`src/rtl/comp_serial_ctrl.sv`:
```
// comp_serial_ctrl: bit-serial magnitude comparator sequencer driving one Comp_1bit cell, MSB first.
module Comp_1bit (
   input  logic a,
   input  logic b,
   input  logic gin,
   input  logic lin,
   input  logic ein,
   output logic gout,
   output logic lout,
   output logic eout
);
   assign gout = gin | (ein & a & ~b);
   assign lout = lin | (ein & ~a & b);
   assign eout = ein & ~(a ^ b);
endmodule

module comp_serial_ctrl #(
   parameter int WIDTH      = 8,
   parameter int EARLY_EXIT = 1
) (
   input  logic                       clk,
   input  logic                       rst,
   input  logic                       in_valid,
   output logic                       in_ready,
   input  logic [WIDTH-1:0]           a_in,
   input  logic [WIDTH-1:0]           b_in,
   output logic                       out_valid,
   input  logic                       out_ready,
   output logic                       gt,
   output logic                       eq,
   output logic                       lt,
   output logic                       busy,
   output logic [$clog2(WIDTH+1)-1:0] steps
);
   localparam int IW = $clog2(WIDTH);
   localparam int SW = $clog2(WIDTH+1);
   typedef enum logic [1:0] {IDLE, RUN, DONE} state_t;
   state_t state, state_nxt;
   logic [WIDTH-1:0] a_reg, b_reg;
   logic [IW-1:0] idx;
   logic [SW-1:0] cnt;
   logic g_r, l_r, gout, lout, eout, fin;
   Comp_1bit u_cell (
      .a(a_reg[idx]), .b(b_reg[idx]),
      .gin(g_r), .lin(l_r), .ein(~g_r & ~l_r),
      .gout(gout), .lout(lout), .eout(eout)
   );
   // eout equals ~gout&~lout because the sticky g/l flags are never both set
   assign fin       = ((EARLY_EXIT != 0) && (gout | lout)) || (idx == '0);
   assign in_ready  = (state == IDLE);
   assign busy      = (state != IDLE);
   assign out_valid = (state == DONE);
   always_comb begin
      state_nxt = state;
      if (state == IDLE && in_valid) state_nxt = RUN;
      else if (state == RUN && fin) state_nxt = DONE;
      else if (state == DONE && out_ready) state_nxt = IDLE;
   end
   always_ff @(posedge clk or posedge rst) begin
      if (rst) begin
         state <= IDLE;
         a_reg <= '0;
         b_reg <= '0;
         idx   <= '0;
         cnt   <= '0;
         g_r   <= 1'b0;
         l_r   <= 1'b0;
         gt    <= 1'b0;
         eq    <= 1'b0;
         lt    <= 1'b0;
         steps <= '0;
      end else begin
         state <= state_nxt;
         if (state == IDLE && in_valid) begin
            a_reg <= a_in;
            b_reg <= b_in;
            idx   <= IW'(WIDTH-1);
            cnt   <= '0;
            g_r   <= 1'b0;
            l_r   <= 1'b0;
         end
         if (state == RUN) begin
            g_r <= gout;
            l_r <= lout;
            cnt <= cnt + 1'b1;
            if (fin) begin
               gt    <= gout;
               lt    <= lout;
               eq    <= eout;
               steps <= cnt + 1'b1;
            end else begin
               idx <= idx - 1'b1;
            end
         end
      end
   end
endmodule

```
`config.mk`:
```
export PLATFORM = ihp-sg13g2
export DESIGN_NAME = comp_serial_ctrl
export DESIGN_NICKNAME = d
export VERILOG_FILES = /design/src/rtl/comp_serial_ctrl.sv
export SDC_FILE = /design/constraint.sdc
export NUM_CORES = 1
export LEC_CHECK = 0
export BUFFER_PORTS_ARGS = -buffer_cell sg13g2_buf_2
export CORE_MARGIN = 17
export CORE_UTILIZATION = 45
export CTS_CLUSTER_SIZE = 8
export DETAILED_ROUTE_END_ITERATION = 8
export PLACE_DENSITY = 0.68
export REMOVE_ABC_BUFFERS = 1
export SYNTH_ARGS = -nofsm -noshare
export SYNTH_HDL_FRONTEND = slang
export SYNTH_SLANG_ARGS = --single-unit
```
`constraint.sdc`:
```
create_clock -name clk -period 2.8 [get_ports clk]
set_input_delay 0.14 -clock clk [delete_from_list [all_inputs] [get_ports clk]]
set_output_delay 0.14 -clock clk [all_outputs]
set_load 0.05 [all_outputs]
```
==> results.yml, run 1 <==
pwr:
  p_per_area_nw_per_um2: 558.7
  ir_drop_mv: 6.932
  power_leakage_uw: 0.1901
timing:
  timing_hold_violations_final: 0
  fmaxAchievable_mhz: 656.0
  final.period_utilization: 0.5444
  finClkSkew_ns: 0.003677
  finalSetupViolCount: 0
  layout_min_cycle_time_ns: 1.524
  pins_over_their_fanout_limit: 0
  finalMaxSlewViolations: 0
  fin_ws_ns: 1.276
  max-slew-margin-rel: 0.8824
  totalNegativeSetupSlack_ns: 0
  grt_setup_unrepaired: "false"
  worst-slew-pin-transition_ns: 0.2949
clock_network:
  clk-insertion-delay-late_ns: 0.22
  htree_num_levels: 3
  clkSinkCount: 34
  cts_tree: "built"
  ctsRootBufferMaster: "buf_4"
  cts_setup_buffers: 0
  clock_transition_at_the_registers_of_the_reported_paths_ns: 0.04
  holdBufCountCts: 0
  cts_resized: 0
  cts-buffers-inserted: 9
  clock_path_buffers: 2
logic_synthesis:
  synthesis.area_per_instance_um2: 21.84
  ys_top_cells_by_count: "34 x dfrbpq_1, 22 x mux2_1, 11 x nand2_1"
  synthDominantAreaCellType: "dfrbpq_1"
  yosys_warns: 1
  dominantRegCellSynth: "dfrbpq_1"
  synthesis.area_um2: 2905
  synth.yosys.seq_area_share: 0.5734
  synth.distinct_cells: 23
  synth.ff_latch_count: 34
  postSynthCellCount: 133
  yosys.area.top_type_share: 0.5734
  synthMostInstantiatedCell: "dfrbpq_1"
  synth.top_cells.by_area: "dfrbpq_1 57%, mux2_1 14%, mux4_1 5.2%, a21oi_1 3.1%, nand2_1 2.7%"
global_route:
  gr-total-overflow: 0
  grt_pass1_vias: 1137
  grt_util_all_layers: 0.05309
  number_of_antenna_violations_at_the_first_check_in_global_routing: 0
  grt_max_degree: 9
  grt_first_pass_wirelength_mm: 7.192
setup_path:
  r2r_setup_slack_ns: 1.28
  critPathLaunchType: "flop"
  arrival_ns: 1.63
  crit_path_max_fanout: 7
  endpoint_kind: "flop"
  worst-r2r-cell-count: 6
  timing_worst_setup_path_type: "reg2reg"
  critPathSlowestCell: "dfrbpq_1"
  timing.critical_path.cells: "mux4_1, mux2_2, xnor2_1, buf_1, a21oi_2, mux2_1"
  critPathMaxStageDelay_ns: 0.33
  required_worst_endpoint_ns: 2.90
  r2r-end: "steps[2]"
  worst_r2r_startpoint: "idx[0]"
cells_and_area:
  antenna_cells_inserted: 0
  post-route-cell-area_um2: 3337
  synthToLayoutAreaGrowth_pct: 14.87
  drive_gt1_frac: 0.2240
  final_net_count: 199
floorplanning:
  die_boundary_height_um: 114.3
  total_i_o_pin_count: 30
  placeableCoreArea_um2: 6024
  die_area_um2: 13070
  start_util: 0.4822
  placementRows: 20
  die_width_um: 114.3
  floorplan.tapcells: 0
drt:
  final_antenna_net_count: 0
  drtPass1Iterations: 4
  vias: 1088
  first_iter_violations: 84
  drt-wirelength-per-cell_um: 24.92
  number_of_vias_per_cell: 5.945
  post-route-drc-count: 0
  finalWirelength_mm: 4.561
hold_path:
  hold-path-endpoint: "a_reg[6]"
  min-delay-path-class: "in2reg"
  worstHoldStart: "a_in[6]"
  holdPathStages: 2
placement:
  post_place_instance_area_um2: 3173
  globalplace.congestion: 0.5045
  placement.setup.worst_slack_ns: 1.265
  hpwl_mm: 3.524
  io_buffers: 29
status:
  status: "finished, final reports clean"
job:
  cap_violations: 0
## cell families after synthesis
kind of cell | count (synthesis) | share of synthesized area
mux | 28 | 0.2036
xor+xnor | 4 | 0.01999
compound gates | 22 | 0.07242
simple gates | 32 | 0.09120
flops | 34 | 0.5734
buf+inv | 13 | 0.03935
## metal layers
| metal | up-vias | GRT usage | wire, um |
|---|---|---|---|
| Metal5 | - | 0 | 0 |
| Metal4 | 0 | 0 | 93 |
| Metal1 | 597 | - | - |
| Metal2 | 471 | 0.1352 | 2553 |
| Metal3 | 20 | 0.08329 | 1914 |
## worst max-delay path by stage
stage	startpoint	endpoint	slack, ns
after floorplan	state[0]	a_reg[0]	1.08
after global placement	idx[0]	steps[0]	1.32
after detailed placement	idx[0]	steps[3]	1.26
after CTS	idx[0]	steps[3]	1.27
after global routing	idx[0]	steps[2]	1.18
final	idx[0]	steps[2]	1.28
## layout make-up
type | instances | area (um^2)
timing repair buffer | 38 | 328.4
multi-input combinational | 86 | 1125
fill | 314 | 2687
clock buffer | 9 | 130.6
inverter | 10 | 54.43
clock inverter | 6 | 32.66
sequential | 34 | 1666
## critical path, delay by kind of cell, from the launching register on
kind	cells	cell delay [ns]
multiplexers	3	0.63
flip-flops	1	0.33
buffers and inverters	1	0.15
AO/OA/AOI/OAI	1	0.15
XOR/XNOR	1	0.14
## stage by stage
step	hold slack, ns	total power, uW	utilization	std cells
global placement	0.2756	1619	0.5268	168
finish	0.1109	1864	0.5539	183
floorplan	0.2713	1475	-	130
CTS	0.09976	1878	0.5539	183
global route	0.08796	1969	0.5539	183
detailed placement	0.2846	1637	0.5268	168
## where the power goes
| part | internal (uW) | total [uW] | switching, uW |
|---|---|---|---|
| clock network | 124 | 236 | 112 |
| logic | 269 | 569 | 300 |
| registers | 949 | 1060 | 109 |
| total | 1340 | 1860 | 521 |
## cell usage in the layout (no fill, tap or decap), types with 4 or more instances in the layout
cell / count
mux4_1: 4
a21oi_1: 10
dfrbpq_1: 34
buf_1: 9
inv_1: 16
o21ai_1: 8
mux2_1: 22
nand2_1: 11
nor2_1: 10
buf_2: 29
buf_4: 9
(Power assumes the default switching activity.)
==> run 2: changes to the inputs <==
--- a/config.mk
+++ b/config.mk
@@ -5,12 +5,13 @@
 export SDC_FILE = /design/constraint.sdc
 export NUM_CORES = 1
 export LEC_CHECK = 0
+export ABC_AREA = 1
 export BUFFER_PORTS_ARGS = -buffer_cell sg13g2_buf_2
 export CORE_MARGIN = 17
 export CORE_UTILIZATION = 45
 export CTS_CLUSTER_SIZE = 8
 export DETAILED_ROUTE_END_ITERATION = 8
-export PLACE_DENSITY = 0.68
+export PLACE_DENSITY = 0.67
 export REMOVE_ABC_BUFFERS = 1
 export SYNTH_ARGS = -nofsm -noshare
 export SYNTH_HDL_FRONTEND = slang
==> constraint.sdc (replaced) <==
create_clock -name clk -period 1.5 [get_ports clk]
set_input_delay 0.075 -clock clk [delete_from_list [all_inputs] [get_ports clk]]
set_output_delay 0.075 -clock clk [all_outputs]
set_load 0.05 [all_outputs]
==> results.yml, run 2 <==
setup_path:
  crit_path_max_fanout: 8
  critical_path.most_common_cell: "nand2_1"
  required_worst_endpoint_ns: 1.60
  timing_worst_setup_path_type: "reg2reg"
  arrival_ns: 1.46
  crit_family: "simple AND/OR/NAND/NOR gates"
  cp.buffers_inverters: 2
  endpoint_kind: "flop"
  critPathMaxStageDelay_ns: 0.22
  critPathLaunchType: "flop"
  timing.critical_path.cells: "buf_2, nor2_1, nor2_1, nand2_1, nand2_1, nand2_1, nand2_2, nor2b_2, nor3_2, nand2_2, nand2_2, buf_2, nand2_1, nand2_1"
  critPathSlowestCell: "dfrbpq_2"
global_route:
  grt_first_pass_wirelength_mm: 7.725
  grt_pass1_vias: 1377
  grt_util_all_layers: 0.05164
  gr-total-overflow: 0
  grt_max_degree: 9
  number_of_antenna_violations_at_the_first_check_in_global_routing: 0
placement:
  post-place-cells: 223
  globalplace.congestion: 0.5005
  io_buffers: 29
  hpwl_mm: 3.705
timing:
  final.period_utilization: 0.9062
  max-slew-margin-rel: 0.9047
  grt_setup_unrepaired: "false"
  timing_hold_violations_final: 0
  layout_min_cycle_time_ns: 1.359
  finalMaxSlewViolations: 0
  pins_over_their_fanout_limit: 0
  worst-slew-pin-transition_ns: 0.2391
  finalSetupViolCount: 0
  totalNegativeSetupSlack_ns: 0
  fmaxAchievable_mhz: 735.7
  finClkSkew_ns: 0.004807
job:
  cap_violations: 0
logic_synthesis:
  synth.ff_latch_count: 34
  dominantRegCellSynth: "dfrbpq_1"
  synth.top_cells.by_area: "dfrbpq_1 55%, nand2_1 12%, mux2_1 6.6%, nor2_1 4.3%, inv_1 3.2%"
  synthDominantAreaCellType: "dfrbpq_1"
  synthesis.area_per_instance_um2: 16.34
  synthesis.area_um2: 3039
  yosys.area.top_type_share: 0.5481
  postSynthCellCount: 186
  synth.distinct_cells: 21
  synth.yosys.seq_area_share: 0.5481
  synthMostInstantiatedCell: "nand2_1"
  yosys_warns: 1
  ys_top_cells_by_count: "52 x nand2_1, 34 x dfrbpq_1, 18 x inv_1, 18 x nor2_1, 11 x mux2_1"
cells_and_area:
  fin_cells: 240
  final_net_count: 256
  drive_gt1_frac: 0.2375
  layout_common_cells: "52 x nand2_1, 33 x dfrbpq_1, 33 x buf_2"
  antenna_cells_inserted: 0
  synthToLayoutAreaGrowth_pct: 15.58
  final.fill_count: 396
  most_common_library_cell_in_the_layout_ignoring_fill_and_taps: "nand2_1"
pwr:
  ir_drop_mv: 3.421
  p_per_area_nw_per_um2: 465.5
  power_leakage_uw: 0.1973
  power_uw: 1635
status:
  status: "finished, final reports clean"
floorplanning:
  total_i_o_pin_count: 30
  placementRows: 21
  placeableCoreArea_um2: 6477
  die_boundary_height_um: 116.2
  floorplan.tapcells: 0
  die_area_um2: 13500
  die_width_um: 116.2
  start_util: 0.4692
drt:
  first_iter_violations: 69
  post-route-drc-count: 0
  wl_metal4_um: 36
  number_of_vias_per_cell: 5.138
  finalWirelength_mm: 4.686
  drt-metal2-wl_mm: 2.458
  final_antenna_net_count: 0
  drt-wirelength-per-cell_um: 19.53
  metal3WireLength_mm: 2.190
  drtPass1Iterations: 4
  vias: 1233
clock_network:
  clock_path_buffers: 2
  htree_num_levels: 3
  ctsRootBufferMaster: "buf_4"
  clkSinkCount: 34
  clk-insertion-delay-late_ns: 0.22
  clock_transition_at_the_registers_of_the_reported_paths_ns: 0.04
  cts-buffers-inserted: 9
  cts_tree: "built"
hold_path:
  min-delay-path-class: "in2reg"
==> run 2: what timing repair did <==
| item | CTS | global route |
|---|---|---|
| setup buffers | 0 | 2 |
| endpoints found under the setup margin | 0 | 5 |
| gates resized for setup | 0 | 3 |
| hold buffers | 0 | 0 |
==> run 2: cell type report <==
class,instances,area [um^2],share of cell area
Timing Repair Buffer,43,372.0,0.1059
Clock inverter,6,32.66,0.009298
Sequential cell,34,1667,0.4747
Clock buffer,9,130.6,0.03719
Multi-Input combinational cell,127,1187,0.3378
Inverter,21,123.4,0.03512
==> run 2: worst min-delay path, stage by stage <==
cell	delay [ns]
buf_2	0.06
nor2_1	0.06
a21oi_1	0.03
==> run 2: final timing paths <==
check / slack, ns / cells after the start / from / to
worst max-delay path: 0.14 / 14 / idx[2] / eq
worst max register to register: 0.14 / 14 / idx[2] / eq
worst min-delay path: 0.03 / 3 / b_in[7] / b_reg[7]
worst min register to register: 0.29 / 2 / gt / gt
max in group asynchronous: 0.83 / 4 / rst / state[0]
min in group asynchronous: 0.20 / 2 / rst / idx[2]
==> run 2: power by group <==
group	internal [uW]	total (uW)	switching [uW]
Sequential	1160	1160	0
Clock	231	443	211
Combinational	14.7	30.8	16.1
==> run 2: cell families (layout without fill, tap and decap cells) <==
| logic type | after synthesis | after routing | synth area share |
|---|---|---|---|
| multiplexers | 11 | 11 | 0.06567 |
| AO/OA/AOI/OAI | 18 | 18 | 0.05731 |
| flip-flops | 34 | 34 | 0.5481 |
| buffers and inverters | 25 | 79 | 0.06269 |
| AND/OR/NAND/NOR | 95 | 95 | 0.2519 |
| XOR/XNOR | 3 | 3 | 0.01433 |
==> run 2: stage by stage <==
stage               worst slack, ns  hold slack, ns  area, um^2  utilization
floorplan                   -0.1778          0.1891        2972            -
global placement             0.1401          0.2496        3328       0.5137
detailed placement          0.08663          0.2526        3328       0.5137
CTS                         0.06579         0.02493        3491       0.5389
global route               0.007790         0.01872        3513       0.5423
finish                       0.1407         0.03171        3513       0.5423
==> run 2: layer usage <==
metal   global-route usage  share of wire
Metal2              0.1283           0.52
Metal3             0.08401           0.47
Metal4                   0         0.0077
Metal5                   0              0
==> run 3: changes to the inputs <==
--- a/config.mk
+++ b/config.mk
@@ -7,11 +7,13 @@
 export LEC_CHECK = 0
 export ABC_AREA = 1
 export BUFFER_PORTS_ARGS = -buffer_cell sg13g2_buf_2
+export CAP_MARGIN = 0
+export CORE_ASPECT_RATIO = 0.5
 export CORE_MARGIN = 17
-export CORE_UTILIZATION = 45
+export CORE_UTILIZATION = 35
 export CTS_CLUSTER_SIZE = 8
 export DETAILED_ROUTE_END_ITERATION = 8
-export PLACE_DENSITY = 0.67
+export RECOVER_POWER = 25
 export REMOVE_ABC_BUFFERS = 1
 export SYNTH_ARGS = -nofsm -noshare
 export SYNTH_HDL_FRONTEND = slang
==> results.yml, run 3 (synthesis results as in run 2) <==
status:
  status: "finished, final reports clean"
placement:
  io_buffers: 29
  globalplace.congestion: 0.4531
  hpwl_mm: 3.958
  post_place_instance_area_um2: 3337
drt:
  number_of_vias_per_cell: 5.230
  first_iter_violations: 81
  finalWirelength_mm: 4.980
  drtPass1Iterations: 4
  drt-wirelength-per-cell_um: 20.84
  vias: 1250
  final_antenna_net_count: 0
  post-route-drc-count: 0
floorplanning:
  start_util: 0.3835
  floorplan.tapcells: 0
  placementRows: 16
  die_boundary_height_um: 99.89
  die_area_um2: 16560
  die_width_um: 165.8
  placeableCoreArea_um2: 7925
  total_i_o_pin_count: 30
global_route:
  grt_pass1_vias: 1327
  grt_util_all_layers: 0.04461
  gr-total-overflow: 0
  grt_max_degree: 9
  number_of_antenna_violations_at_the_first_check_in_global_routing: 0
  grt_first_pass_wirelength_mm: 8.006
setup_path:
  arrival_ns: 1.44
  timing.critical_path.cells: "buf_2, a21oi_1, a21oi_2, nand2_2, nor2b_1, nor3_2, nand2_2, nand2_2, buf_2, nand2_1, nand2_1"
  worst_r2r_startpoint: "idx[2]"
  critPathLaunchType: "flop"
  critPathMaxStageDelay_ns: 0.24
  timing_worst_setup_path_type: "reg2reg"
  required_worst_endpoint_ns: 1.61
  r2r-end: "steps[1]"
  critPathSlowestCell: "dfrbpq_2"
  endpoint_kind: "flop"
  crit_path_max_fanout: 7
  worst-r2r-cell-count: 11
  r2r_setup_slack_ns: 0.17
  critical_path.most_common_cell: "nand2_2"
timing:
  max-slew-margin-rel: 0.9148
  timing_hold_violations_final: 0
  finClkSkew_ns: 0.005829
  fmaxAchievable_mhz: 752.1
  finalMaxSlewViolations: 0
  totalNegativeSetupSlack_ns: 0
  worst-slew-pin-transition_ns: 0.2135
  final.period_utilization: 0.8864
  layout_min_cycle_time_ns: 1.330
  pins_over_their_fanout_limit: 0
  grt_setup_unrepaired: "false"
  finalSetupViolCount: 0
hold_path:
  hold-path-endpoint: "a_reg[7]"
  min-delay-path-class: "in2reg"
  worstHoldStart: "a_in[7]"
  holdPathStages: 3
clock_network:
  cts_setup_buffers: 0
  clock_path_buffers: 2
  cts-buffers-inserted: 9
  htree_num_levels: 3
  ctsRootBufferMaster: "buf_4"
  clk-insertion-delay-late_ns: 0.22
  clock_transition_at_the_registers_of_the_reported_paths_ns: 0.04
  cts_tree: "built"
  holdBufCountCts: 0
  clkSinkCount: 34
cells_and_area:
  most_common_library_cell_in_the_layout_ignoring_fill_and_taps: "nand2_1"
  synthToLayoutAreaGrowth_pct: 15.22
  drive_gt1_frac: 0.2343
  multiInputGateArea_um2: 1183
  sequential_cell_area_um2: 1667
  final.fill_count: 501
  post-route-cell-area_um2: 3502
  antenna_cells_inserted: 0
  final_net_count: 255
  layout_common_cells: "52 x nand2_1, 33 x dfrbpq_1, 33 x buf_2"
pwr:
  clkPwrFrac: 0.274
  power.share.combinational: 0.019
  power.switching_uw: 235.3
  power_report.internal_total_uw: 1407
  ir_drop_mv: 3.903
  p_per_area_nw_per_um2: 469.1
  power_leakage_uw: 0.2888
  switching_power_as_a_share_of_total_power: 0.1432
  seq_power_share: 0.707
job:
  cap_violations: 0
## run 3: routing by layer
layer | global-route usage | wire (um)
Metal4 | 0 | 13
Metal2 | 0.1210 | 2916
Metal3 | 0.06645 | 2050
Metal5 | 0 | 0
## run 3: area by class of cell
class                   instances  share of cell area
flip-flops and latches         34              0.4762
multi-input cells             127              0.3378
repair buffers                 42              0.1041
clock buffers                   9             0.03731
inverters                      21             0.03523
clock inverters                 6            0.009326
## run 3: power groups by stage
stage,clock [uW],combinational (uW),sequential [uW]
floorplan,0,8.72,1170
global placement,0,30.9,1170
detailed placement,0,31.6,1170
CTS,468,32.0,1160
global route,501,34.4,1160
finish,451,30.7,1160
## run 3: what timing repair did
| action | 4_1_cts | 5_1_grt |
|---|---|---|
| resized for setup | 0 | 2 |
| endpoints found under the hold margin | 0 | 0 |
| endpoints found under the setup margin | 0 | 4 |
## run 3: per-stage QoR
step,instances,power [uW],utilization,setup WS [ns],hold WS (ns)
2_1_floorplan,182,1183,-,-0.1778,0.1891
3_3_place_gp,224,1205,0.4210,0.1493,0.2522
3_5_place_dp,224,1206,0.4210,0.08523,0.2545
4_1_cts,239,1661,0.4416,0.06855,0.01073
5_1_grt,239,1696,0.4419,0.02745,0.009374
6_report,239,1643,0.4419,0.1703,0.02966
## run 3: worst max-delay path: cells and delay by family (launching register included)
kind                   cells  cell delay (ns)
DFF                        1             0.24
AOI/OAI and AO/OA          2             0.16
and+or+nand+nor            7             0.57
buffers and inverters      2             0.24
## run 3: worst max path at each step
stage	start	end	slack (ns)	cells past startpoint
final	idx[2]	steps[1]	0.17	11
after global routing	idx[2]	steps[1]	0.03	13
after CTS	idx[2]	steps[1]	0.07	11
after detailed placement	idx[2]	steps[1]	0.09	11
after global placement	idx[2]	steps[2]	0.15	11
after floorplan	state[0]	cnt[0]	-0.18	6
